===== config.mk =====
export PLATFORM = asap7
export DESIGN_NAME = spi_flash_ctrl
export DESIGN_NICKNAME = d
export VERILOG_FILES = /design/src/rtl/spi_flash_ctrl.sv
export SDC_FILE = /design/constraint.sdc
export NUM_CORES = 1
export LEC_CHECK = 0
export BUFFER_PORTS_ARGS = -buffer_cell BUFx2_ASAP7_75t_R
export CAP_MARGIN = 20
export CORE_UTILIZATION = 41
export CORNER = WC
export CTS_CLUSTER_SIZE = 20
export DETAILED_ROUTE_END_ITERATION = 10
export SETUP_SLACK_MARGIN = 5.0
export SYNTH_ARGS = -nofsm -noshare
export SYNTH_HDL_FRONTEND = slang
export SYNTH_SLANG_ARGS = --single-unit
export TNS_END_PERCENT = 10

===== constraint.sdc =====
# times in ps, capacitances in fF
create_clock -name clk -period 505 [get_ports clk]
set_input_delay 25.25 -clock clk [delete_from_list [all_inputs] [get_ports clk]]
set_output_delay 25.25 -clock clk [all_outputs]
set_load 1 [all_outputs]

===== src/rtl/spi_flash_ctrl.sv =====
// spi_flash_ctrl: IO-mapped SPI mode-0 master (MSB first) for the configuration flash.
// Rev 1.0 - initial release.
`default_nettype none

module spi_flash_ctrl #(
   parameter logic [15:0] BASE_ADDR = 16'd320,
   parameter logic [7:0]  DIV_RESET = 8'd0
) (
   input  logic        clk,
   input  logic        resetq,
   input  logic        io_wr,
   input  logic        io_rd,
   input  logic [15:0] mem_addr,
   input  logic [15:0] dout,
   output logic [15:0] rdata,
   output logic        spi_sck,
   output logic        spi_si,
   input  logic        spi_so,
   output logic        spi_ssb,
   output logic        done
);

   localparam logic [15:0] ADDR_DATA   = BASE_ADDR;
   localparam logic [15:0] ADDR_CTRL   = BASE_ADDR + 16'd1;
   localparam logic [15:0] ADDR_STATUS = BASE_ADDR + 16'd2;

   typedef enum logic [1:0] {
      IDLE     = 2'd0,
      SHIFT_LO = 2'd1,
      SHIFT_HI = 2'd2
   } state_t;

   state_t     state_q, state_d;
   logic [7:0] shift_q, shift_d;
   logic [7:0] rx_q,    rx_d;
   logic [7:0] div_q,   div_d;
   logic [7:0] cnt_q,   cnt_d;
   logic [2:0] bit_q,   bit_d;
   logic       sck_q,   sck_d;
   logic       si_q,    si_d;
   logic       cs_q,    cs_d;
   logic       done_q,  done_d;
   logic       ovr_q,   ovr_d;
   logic       rxv_q,   rxv_d;

   logic w_wr_data;
   logic w_wr_ctrl;
   logic w_rd_status;
   logic w_busy;
   logic w_half_end;

   assign w_wr_data   = io_wr & (mem_addr == ADDR_DATA);
   assign w_wr_ctrl   = io_wr & (mem_addr == ADDR_CTRL);
   assign w_rd_status = io_rd & (mem_addr == ADDR_STATUS);
   assign w_busy      = (state_q != IDLE);
   assign w_half_end  = (cnt_q == div_q);

   always_ff @(posedge clk or negedge resetq) begin
      if (!resetq) begin
         state_q <= IDLE;
         shift_q <= 8'd0;
         rx_q    <= 8'd0;
         div_q   <= DIV_RESET;
         cnt_q   <= 8'd0;
         bit_q   <= 3'd0;
         sck_q   <= 1'b0;
         si_q    <= 1'b0;
         cs_q    <= 1'b0;
         done_q  <= 1'b0;
         ovr_q   <= 1'b0;
         rxv_q   <= 1'b0;
      end else begin
         state_q <= state_d;
         shift_q <= shift_d;
         rx_q    <= rx_d;
         div_q   <= div_d;
         cnt_q   <= cnt_d;
         bit_q   <= bit_d;
         sck_q   <= sck_d;
         si_q    <= si_d;
         cs_q    <= cs_d;
         done_q  <= done_d;
         ovr_q   <= ovr_d;
         rxv_q   <= rxv_d;
      end
   end

   always_comb begin
      state_d = state_q;
      shift_d = shift_q;
      rx_d    = rx_q;
      div_d   = div_q;
      cnt_d   = cnt_q;
      bit_d   = bit_q;
      sck_d   = sck_q;
      si_d    = si_q;
      cs_d    = cs_q;
      done_d  = 1'b0;
      ovr_d   = ovr_q;
      rxv_d   = rxv_q;

      // Status clears are applied first so that a same-cycle set overrides them.
      if (w_rd_status) begin
         ovr_d = 1'b0;
         rxv_d = 1'b0;
      end
      if (w_wr_data && w_busy) begin
         ovr_d = 1'b1;
      end

      case (state_q)
         IDLE: begin
            if (w_wr_data) begin
               shift_d = dout[7:0];
               si_d    = dout[7];
               cnt_d   = 8'd0;
               bit_d   = 3'd0;
               state_d = SHIFT_LO;
            end
            if (w_wr_ctrl) begin
               div_d = dout[15:8];
               cs_d  = dout[0];
            end
         end

         SHIFT_LO: begin
            if (w_half_end) begin
               cnt_d   = 8'd0;
               sck_d   = 1'b1;
               shift_d = {shift_q[6:0], spi_so};
               state_d = SHIFT_HI;
            end else begin
               cnt_d = cnt_q + 8'd1;
            end
         end

         SHIFT_HI: begin
            if (w_half_end) begin
               cnt_d = 8'd0;
               sck_d = 1'b0;
               if (bit_q == 3'd7) begin
                  rx_d    = shift_q;
                  rxv_d   = 1'b1;
                  done_d  = 1'b1;
                  state_d = IDLE;
               end else begin
                  bit_d   = bit_q + 3'd1;
                  si_d    = shift_q[7];
                  state_d = SHIFT_LO;
               end
            end else begin
               cnt_d = cnt_q + 8'd1;
            end
         end

         default: begin
            sck_d   = 1'b0;
            state_d = IDLE;
         end
      endcase
   end

   always_comb begin
      rdata = 16'd0;
      if (mem_addr == ADDR_DATA) begin
         rdata = {8'd0, rx_q};
      end else if (mem_addr == ADDR_CTRL) begin
         rdata = {div_q, 7'd0, cs_q};
      end else if (mem_addr == ADDR_STATUS) begin
         rdata = {13'd0, ovr_q, rxv_q, w_busy};
      end
   end

   assign spi_sck = sck_q;
   assign spi_si  = si_q;
   assign spi_ssb = ~cs_q;
   assign done    = done_q;

endmodule

`default_nettype wire


Yosys cells after proc, flatten, opt, wreduce, memory -nomap -nowiden --
Cells that the tools add are included.
Storage, ports and cells: logic and storage cells 79, output and inout port bits 20, register bits 43
Cells by class: equal/unequal tests 11, reduce and logical (&&, ||, !) cells 15, muxes and demuxes 34, bitwise operators 5, add/sub/neg operators 2
Operators with widths (number):
- $eq 16x9->1 const B | 3
- $mux 16 | 2
- $mux 8 | 4
- $pmux 8 s2 | 2
- $mux 1 | 15
- $mux 3 | 4
- $reduce_and 3->1 | 4
- $reduce_bool 2->1 | 5
- $add 8x1->8 const B | 1
- $eq 8x8->1 | 1
- $ne 2x2->1 const B | 4
- $mux 2 | 3
- $pmux 2 s3 | 1
- $pmux 3 s2 | 1
- $reduce_and 2->1 | 2
- $reduce_and 4->1 | 1
- $add 3x1->3 const B | 1
- $and 1x1->1 | 3
- $eq 3x3->1 const B | 1
- $pmux 1 s3 | 1
- $eq 2x1->1 const B | 1
- $eq 2x2->1 const B | 1
- $logic_not 2->1 | 1
- $not 1->1 | 2
- 3 further kinds | 3

Logic depth before layout (Yosys ltp) --
Gate-level depths: netlist (run 1).
depth in word-level cells 6, gate-level depth with buffers 8

Least setup slack after synthesis (run 1) --
Ideal clock, no wire load.
path type register to register, from reg cnt_q[1], to reg shift_q[1], buffers on the path 0, period minus slack after synthesis 415.3 ps, path slack 89.7 ps, cell stages (with the launch flop) 6, arrival time 381.9 ps, cells stage by stage DFFASRHQNx1 XNOR2x2 AND4x1 AND4x1 AO22x1 OR2x2
On the way: word-level cells in the longest chain between the ends 3
RTL lines:
- start: declaration | RTL line 37 | logic [7:0] cnt_q, cnt_d;
- start signal: assignment | RTL line 77 | cnt_q <= cnt_d;
- $eq 8x8->1 | RTL line 56 | assign w_half_end = (cnt_q == div_q);
- $ne 2x2->1 (no source line)
- $reduce_and 3->1 (no source line)
- end signal: assignment | RTL line 74 | shift_q <= shift_d;
- end: declaration | RTL line 34 | logic [7:0] shift_q, shift_d;
No other way between the ends. A chain may end at the register's enable or synchronous reset.

Final worst setup path (run 1) --
Same ends and word-level chain as after synthesis.

==> run metrics, run 1 <==
total power 0.1119 mW; Leakage Power 582.5 nW; max-slew violations 0; Post-synth top flop DFFASRHQNx1; Compound-Gate Fraction of Synth Area 0.1736; Worst VDD drop 1.067 mV; first-pass GRT wire length 1.308 mm; die height 11.77 um; first-iteration detailed-routing DRC count 46; fin cells roughly 480; io pins between 50 and 60; Mapped Area 39.13 um^2; Util after Layout 0.5351; worst hold slack -3.206 ps; kind of critical path reg2reg; fill cell count 529; main combinational cell family by area after synthesis simple AND/OR/NAND/NOR gates; Post-synth ARST share 1.000; Inserted Clock Buffers 5; Netlist cell types 37; PD cells 2276 mW/mm^2; syn avg cell area 0.1413 um^2; Clock Latency Late Sink roughly 81 ps; #FFs+latches synth 43; Worst Setup SP cnt_q[1]$_DFFE_PN0P_; Residual DRC 0; Syn. warnings 1; xor/xnor share of the synthesized area 0.06557; endpoint class of the critical path flop; port bufs 56; diodes inserted 0; HP Class in2async; largest net degree at the start of global routing 35; fin nets 442; violated checks hold timing; proportion of layout cells with a drive suffix above 1 0.3768; Worst Path Max Fanout 9; Slew headroom 0.2397; post-synthesis sequential area ratio 0.4165; run status finished with violations; TNS Setup 0 ps; die area about 140 um^2; vias in the first global route 2837; Die Wd 11.77 um; cell count after placement 440; simple-gate area share of the yosys netlist 0.2750; highest clock rate 2.175 GHz; startpoint types flop; Vias between 3000 and 4000; clock tree from TritonCTS built; GRT Util Overall 0.07364; worst path required time 562 ps; drt first pass iters 4; flop2flop setup slack 45 ps; vias per std cell 6.334; adder-cell area share of the yosys netlist 0; # H-tree levels 2; Routed Antenna Nets 0; clock sink count 43; final setup fails 0; RSZ-0062 raised after global routing no; final WL 817 um; drt wl/cell approximately 1.7 um; Post-DP HPWL 636.8 um; clock skew 8.231 ps; Routability Congestion 0.5357; FF-to-FF Start cnt_q[1]$_DFFE_PN0P_; Root Buffer BUFx2; Clock transition at path regs just under 60 ps; ratio of final minimum period to clock period 0.9102; Tightest Pin Transition 243.3 ps; Syn-to-layout area delta 25.60%; Hold Vio Cnt, Final 4; Post-Syn Instances 277; row count 35; clk buf depth 2; max cap viols 0; Starting Density 0.4260; Remaining Overflow, GRT 0; Crit path arrival time 517 ps; CORE AREA approximately 92 um^2; minimum clock period 459.7 ps
cell families (layout without fill, tap and decap cells):
logic type / after synthesis / count (layout)
xor+xnor: 16 / 16
compound gates: 60 / 60
buf+inv: 42 / 129
flops: 43 / 43
simple gates: 115 / 115
other cells: 1 / 43
routing by layer:
layer  vias up  wire, um  track usage  share of wire
M7           -         0            0              0
M6           0         0            0              0
M5           0        28      0.01967          0.034
M4          36        67      0.02835          0.082
M3         166       386       0.1438           0.47
M2        1651       334       0.1693           0.41
M1        1162         -            -              -
per-stage QoR:
stage / setup slack (ps) / area, um^2
finish: 45.33 / 49.15
global route: 35.94 / 49.15
CTS: 46.59 / 49.15
detailed placement: 55.05 / 46.29
global placement: 63.77 / 46.29
floorplan: 89.67 / 40.97
where the power goes:
part / internal, mW / switching (mW)
Clock: 0.0204 / 0.0249
Combinational: 0.00601 / 0.00667
Sequential: 0.0532 / 0.0000585
registers in the layout (all words and copies together), names as in the netlist:
register	flops
done	1
spi_sck	1
rxv_q	1
cnt_q	8
div_q	8
bit_q	3
cs_q	1
ovr_q	1
spi_si	1
rx_q	8
state_q	2
shift_q	8
final timing paths:
path / endpoint / depth (start not counted)
worst max-delay path: shift_q[1]$_DFFE_PN0P_ / 5
worst min-delay path: div_q[5]$_DFFE_PN0P_ / 2
worst max register to register: shift_q[1]$_DFFE_PN0P_ / 5
worst min register to register: rxv_q$_DFF_PN0_ / 1
max in group asynchronous: spi_sck$_DFFE_PN0P_ / 3
min in group clk: ovr_q$_DFFE_PN0P_ / 3
cells in the mapped netlist (3+ instances only):
cell / number / area share
DFFASRHQNx1: 43 / 0.42
INVx1: 29 / 0.032
NOR2x1: 29 / 0.065
NAND2x1: 21 / 0.047
AND3x1: 16 / 0.036
AO21x1: 16 / 0.036
OA21x2: 16 / 0.042
OR4x1: 11 / 0.029
AND2x2: 10 / 0.022
AO22x1: 8 / 0.027
OR3x1: 8 / 0.018
XNOR2x2: 8 / 0.033
XOR2x2: 8 / 0.033
AND4x1: 6 / 0.016
AOI21x1: 6 / 0.018
AO221x1: 5 / 0.019
BUFx2: 4 / 0.0075
OR2x2: 4 / 0.0089
BUFx3: 3 / 0.0067
BUFx6f: 3 / 0.011
final cells by class:
| cell class | count | area (um^2) | share of cell area |
|---|---|---|---|
| multi-input combinational | 191 | 20.12 | 0.4094 |
| sequential | 43 | 16.30 | 0.3317 |
| timing repair buffer | 90 | 6.576 | 0.1338 |
| tap | 70 | 2.041 | 0.04153 |
| tie | 43 | 1.881 | 0.03827 |
| inverter | 31 | 1.414 | 0.02877 |
| clock buffer | 7 | 0.7436 | 0.01513 |
| clock inverter | 1 | 0.07290 | 0.001483 |
critical path, stage by stage (launching register included):
cell	delay (ps)
DFFASRHQNx1	137
XNOR2x2	57
AND4x1	71
AND4x1	88
AO22x1	54
OR2x2	28
placed cells by master, fill, tap and decap left out, types with 4 or more instances in the layout:
cell	Yosys	layout
BUFx2	4	94
AND2x2	10	10
NAND2x1	21	21
OR2x2	4	4
AO221x1	5	5
AND4x1	6	6
NOR2x1	29	29
OR4x1	11	11
OA21x2	16	16
TIEHIx1	1	43
AOI21x1	6	6
XOR2x2	8	8
DFFASRHQNx1	43	43
AO22x1	8	8
INVx1	29	29
AO21x1	16	16
XNOR2x2	8	8
AND3x1	16	16
OR3x1	8	8
repair_timing:
item,in CTS,in global routing
setup buffers,0,0
gates resized for setup,0,0
hold buffers,28,0
hold endpoints to repair,53,0
No activity file was read; power rests on OpenSTA's default activity.
==> run 2, diff against run 1 <==
- clock period: 505 -> 498 ps (I/O delays scaled with it)
==> run 2 against run 1 <==
Net effect: the run now ends clean; total power is 8.4% lower; combinational power increased by 4%; clock power shrank 23%; register-to-register slack worse by 5 ps; design area fell by 0.30%; clock skew up 1.3 ps.
==> run metrics, run 2 (synthesis gave the netlist of run 1 again) <==
run status complete, no violations; Post-CTS Resized 0 (unchanged); Leakage Power 578.3 nW (-0.73%); Routability Congestion 0.5395 (+0.71%); WL M4 65 um (-3.0%); Die Wd 11.77 um (unchanged); TNS Setup 0 ps (unchanged); first-pass GRT wire length 1.304 mm (-0.31%); Slew headroom 0.3773 (+0.1376); fin cells 477 (+0.21%); largest net degree at the start of global routing 29 (-17%); Starting Density 0.4260 (unchanged); PD cells 2091 mW/mm^2 (-8.1%); fin nets 444 (+0.45%); final WL 799 um (-2.2%); # hold bufs at CTS 30 (+7.1%); Clock transition at path regs 61 ps (+3 ps); Storage cell area 16.30 um^2 (unchanged); startpoint types flop; fill cell count 522 (-1.3%); ratio of final minimum period to clock period 0.9183 (+0.008067); GRT Util Overall 0.07285 (-0.0007939); clock power share 0.339 (-0.066); area occupied by multi-input gates 20.12 um^2 (unchanged); die area 138.5 um^2 (unchanged); row count 35 (unchanged); Sequential Power Share 0.528 (+0.051); cell count after placement 440 (unchanged); commonest non-fill, non-tap cell in the layout BUFx2; Root Buffer BUFx2; drt wl/cell 1.675 um (-2.4%); Hold Vio Cnt, Final 0 (-4); drt first pass iters 2 (-2); Worst Path Max Fanout 9 (unchanged); vias in the first global route 2719 (-4.2%); Net Sw Frac 0.3057 (+0.02263); CORE AREA 91.85 um^2 (unchanged); port bufs 56 (unchanged); # H-tree levels 2 (unchanged); most frequent cells in the layout BUFx2, DFFASRHQNx1, TIEHIx1; highest clock rate 2.187 GHz (+0.51%); endpoint class of the critical path flop; proportion of layout cells with a drive suffix above 1 0.3784 (+0.001531); Post-DP HPWL 628.1 um (-1.4%); Tightest Pin Transition 199.3 ps (-44.02 ps); Inserted Clock Buffers 5 (unchanged); Vias 2958 (-1.9%); worst path required time 554 ps (-8 ps); Crit path arrival time 514 ps (-3 ps); sw power 0.03132 mW (-1.1%); Routed Antenna Nets 0 (unchanged); diodes inserted 0 (unchanged); clock sink count 43 (unchanged); Cell Int Power 0.07055 mW (-11%); Worst VDD drop 1.224 mV (+15%); flop2flop setup slack 41 ps (-5 ps); Residual DRC 0 (unchanged); RSZ-0062 raised after global routing no; clk buf depth 2 (unchanged); first-iteration detailed-routing DRC count 62 (+35%); clock skew 9.505 ps (+1.274 ps); io pins 57 (unchanged); M3 WL 373 um (-3.4%); Remaining Overflow, GRT 0 (unchanged); kind of critical path reg2reg; die height 11.77 um (unchanged); minimum clock period 457.3 ps (-2.354 ps); Clock Latency Late Sink 80 ps (about the same); WL M2 334 um (unchanged); post-CTS setup buffers 0 (unchanged); max cap viols 0 (unchanged); Syn-to-layout area delta 25.22%; final setup fails 0 (unchanged); vias per std cell 6.201 (-2.1%); max-slew violations 0 (unchanged); HP Class in2reg; clock tree from TritonCTS built; Logic pwr share 0.133 (+0.015)
-- run 2: cell types whose count changed in the layout (fill, tap and decap cells not counted), sizes merged --
cell / change
BUF: +1
-- run 2: final cells by class --
cell class                 instances  area share
multi-input combinational        191      0.4106
sequential                        43      0.3326
timing repair buffer              92      0.1375
tap                               70     0.04165
tie                               43     0.03838
inverter                          31     0.02886
clock buffer                       6    0.008926
clock inverter                     1    0.001488
-- run 2: per-stage QoR --
step	hold WS, ps	util	setup slack (ps)	power, mW	area [um^2]
floorplan	-3.348	-	82.67	0.06027	40.97
global placement	65.32	0.5041	57.85	0.06654	46.31
detailed placement	65.44	0.5041	51.81	0.06657	46.31
CTS	8.489	0.5335	43.16	0.1034	49.00
global route	5.397	0.5335	26.53	0.1065	49.00
finish	10.01	0.5335	40.68	0.1025	49.00
-- run 2: final timing paths --
path | start | endpoint | cells past startpoint
worst max-delay path | cnt_q[1]$_DFFE_PN0P_ | shift_q[1]$_DFFE_PN0P_ | 5
min in group asynchronous | resetq | cs_q$_DFFE_PN0P_ | 3
worst max register to register | cnt_q[1]$_DFFE_PN0P_ | shift_q[1]$_DFFE_PN0P_ | 5
worst min-delay path | spi_so | shift_q[0]$_DFFE_PN0P_ | 5
max in group asynchronous | resetq | rx_q[6]$_DFFE_PN0P_ | 4
worst min register to register | bit_q[2]$_DFFE_PN0P_ | bit_q[2]$_DFFE_PN0P_ | 1
-- run 2: power by group through the flow --
stage	Sequential (mW)	Clock, mW	Combinational [mW]
finish	0.0541	0.0347	0.0136
floorplan	0.0560	0	0.00426
detailed placement	0.0561	0	0.0105
CTS	0.0541	0.0357	0.0136
global route	0.0541	0.0379	0.0145
global placement	0.0561	0	0.0105
-- run 2: per-layer routing --
metal  vias to the layer above  part of all wire  track usage
M7                           -                 0            0
M5                           0             0.034      0.01815
M6                           0                 0            0
M2                        1605              0.42       0.1760
M1                        1165                 -            -
M4                          33             0.081      0.02572
M3                         155              0.47       0.1378
-- run 2: critical path, stage by stage, from the launching register on --
cell	delay, ps
DFFASRHQNx1	136
XNOR2x2	56
AND4x1	71
AND4x1	89
AO22x1	53
OR2x2	28
==> run 3, diff against run 2 <==
- CTS_BUF_LIST: default -> BUFx16f_ASAP7_75t_R
==> run 3 against run 2 <==
Net effect: total power is 47% higher; die area unchanged; design area is 2.0% lower; largest power group is now clock; wire length down 1.0%; critical path depth did not move; setup slack better by 5.1 ps; register-to-register slack improved by 5 ps; count of clock-buffer cells in the layout shrank 1; sequential share of layout area up 0.68 points; flip-flop and latch count unchanged; clock power up 140%.
==> run metrics, run 3 (synthesis gave the netlist of run 1 again) <==
run status complete, no violations; RSZ-0062 raised after global routing no; HP Class in2reg; Worst Path Max Fanout 9 (unchanged); Inserted Clock Buffers 5 (unchanged); fin area 48.03 um^2 (-2.0%); Root Buffer BUFx16f; Tightest Pin Transition 211.5 ps (+12.19 ps); commonest non-fill, non-tap cell in the layout BUFx2; Hold Vio Cnt, Final 0 (unchanged); PnR worst setup slack 45.75 ps (+5.069 ps); fill cell count 531 (+1.7%); vias per std cell 6.394 (+3.1%); Vias 2858 (-3.4%); startpoint types flop; flop2flop setup slack 46 ps (+5 ps); Leakage Power 580.1 nW (+0.31%); GRT Util Overall 0.07147 (-0.001381); # hold bufs at CTS 0 (-100%); max-slew violations 0 (unchanged); clock skew 3.641 ps (-5.864 ps); Remaining Overflow, GRT 0 (unchanged); Crit path arrival time 477 ps (-37 ps); minimum clock period 452.2 ps (-5.069 ps); PD cells 3133 mW/mm^2 (+50%); post-CTS setup buffers 0 (unchanged); sw power 0.03599 mW (+15%); Routability Congestion 0.5395 (unchanged); Worst VDD drop 1.424 mV (+16%); Clock transition at path regs 16 ps (-45 ps); most frequent cells in the layout BUFx2, DFFASRHQNx1, TIEHIx1; highest clock rate 2.211 GHz (+1.1%); final setup fails 0 (unchanged); reg-to-reg endpoint shift_q[1]$_DFFE_PN0P_; first-pass GRT wire length 1.261 mm (-3.3%); clk buf depth 2 (unchanged); largest net degree at the start of global routing 32 (+10%); row count 35 (unchanged); max cap viols 0 (unchanged); io pins 57 (unchanged); Net Sw Frac 0.2392 (-0.06651); TNS Setup 0 ps (unchanged); Util after Layout 0.5229 (-0.01063); clock sink count 43 (unchanged); Starting Density 0.4260 (unchanged); Slew headroom 0.3392 (-0.03811); ratio of final minimum period to clock period 0.9081 (-0.01018); Cell Int Power 0.1139 mW (+61%); R2R cell count 5 (unchanged); Sequential Power Share 0.366 (-0.162); placed inst area 46.31 um^2 (unchanged); Post-DP HPWL 628.1 um (unchanged); final WL 791 um (-1.0%); Syn-to-layout area delta 22.73%; fin cells 447 (-6.3%); CORE AREA 91.85 um^2 (unchanged); kind of critical path reg2reg; area occupied by multi-input gates 20.12 um^2 (unchanged); cell count after placement 440 (unchanged); drt wl/cell 1.770 um (+5.6%); endpoint class of the critical path flop; Residual DRC 0 (unchanged); die area 138.5 um^2 (unchanged); proportion of layout cells with a drive suffix above 1 0.3263 (-0.05212); Post-CTS Resized 0 (unchanged); first-iteration detailed-routing DRC count 65 (+4.8%); # H-tree levels 2 (unchanged); vias in the first global route 2574 (-5.3%); CP Capture Point shift_q[1]$_DFFE_PN0P_; port bufs 56 (unchanged); clock tree from TritonCTS built; Clock Latency Late Sink 56 ps (-24 ps); drt first pass iters 4 (+2); worst path required time 523 ps (-32 ps); Storage cell area 16.30 um^2 (unchanged); Die Wd 11.77 um (unchanged); Routed Antenna Nets 0 (unchanged); diodes inserted 0 (unchanged); clock power share 0.564 (+0.225); Worst Setup SP cnt_q[1]$_DFFE_PN0P_; die height 11.77 um (unchanged); DP Worst Slack 51.81 ps (unchanged); FF-to-FF Start cnt_q[1]$_DFFE_PN0P_; Logic pwr share 0.070 (-0.063); fin nets 414 (-6.8%)
## run 3: changes by cell type in the layout (fill, tap and decap cells not counted)
cell | before | now
BUFx16f | 0 | 5
INVx1 | 29 | 30
BUFx2 | 96 | 60
## run 3: worst min path at each step
stage	start	endpoint	slack (ps)	cells past startpoint
2_1_floorplan	resetq	bit_q[0]$_DFFE_PN0P_	-3	0
5_1_grt	dout[10]	div_q[2]$_DFFE_PN0P_	2	2
4_1_cts	dout[8]	div_q[0]$_DFFE_PN0P_	4	2
3_5_place_dp	dout[8]	div_q[0]$_DFFE_PN0P_	65	2
3_3_place_gp	dout[12]	div_q[4]$_DFFE_PN0P_	65	2
6_report	dout[8]	div_q[0]$_DFFE_PN0P_	4	2
## run 3: layout make-up
type | count | share of cell area
clock buffer | 5 | 0.03339
tap | 70 | 0.04250
timing repair buffer | 62 | 0.09472
clock inverter | 2 | 0.002429
tie | 43 | 0.03916
inverter | 31 | 0.02945
sequential | 43 | 0.3394
multi-input combinational | 191 | 0.4189
## run 3: metal layers
layer / wire length (um) / global-route usage / share of wire
M7: 0 / 0 / 0
M2: 324 / 0.1726 / 0.41
M3: 369 / 0.1313 / 0.47
M6: 0 / 0 / 0
M4: 69 / 0.02572 / 0.087
M5: 28 / 0.02269 / 0.035
## run 3: power by group through the flow
stage | Clock [mW] | Combinational (mW) | Sequential [mW]
after floorplan | 0 | 0.00426 | 0.0560
after detailed placement | 0 | 0.0105 | 0.0561
after global routing | 0.0891 | 0.0112 | 0.0550
final | 0.0849 | 0.0105 | 0.0551
after CTS | 0.0861 | 0.0105 | 0.0551
after global placement | 0 | 0.0105 | 0.0561
## run 3: critical path, stage by stage (launching register included)
cell	delay (ps)
DFFASRHQNx1	123
XNOR2x2	56
AND4x1	71
AND4x1	89
AO22x1	53
OR2x2	28
## run 3: metrics by stage
step                      hold slack, ps  total power [mW]
after floorplan                   -3.348           0.06027
after global placement             65.32           0.06654
after detailed placement           65.44           0.06657
after CTS                          3.743            0.1517
after global routing               1.951            0.1553
final                              4.055            0.1505
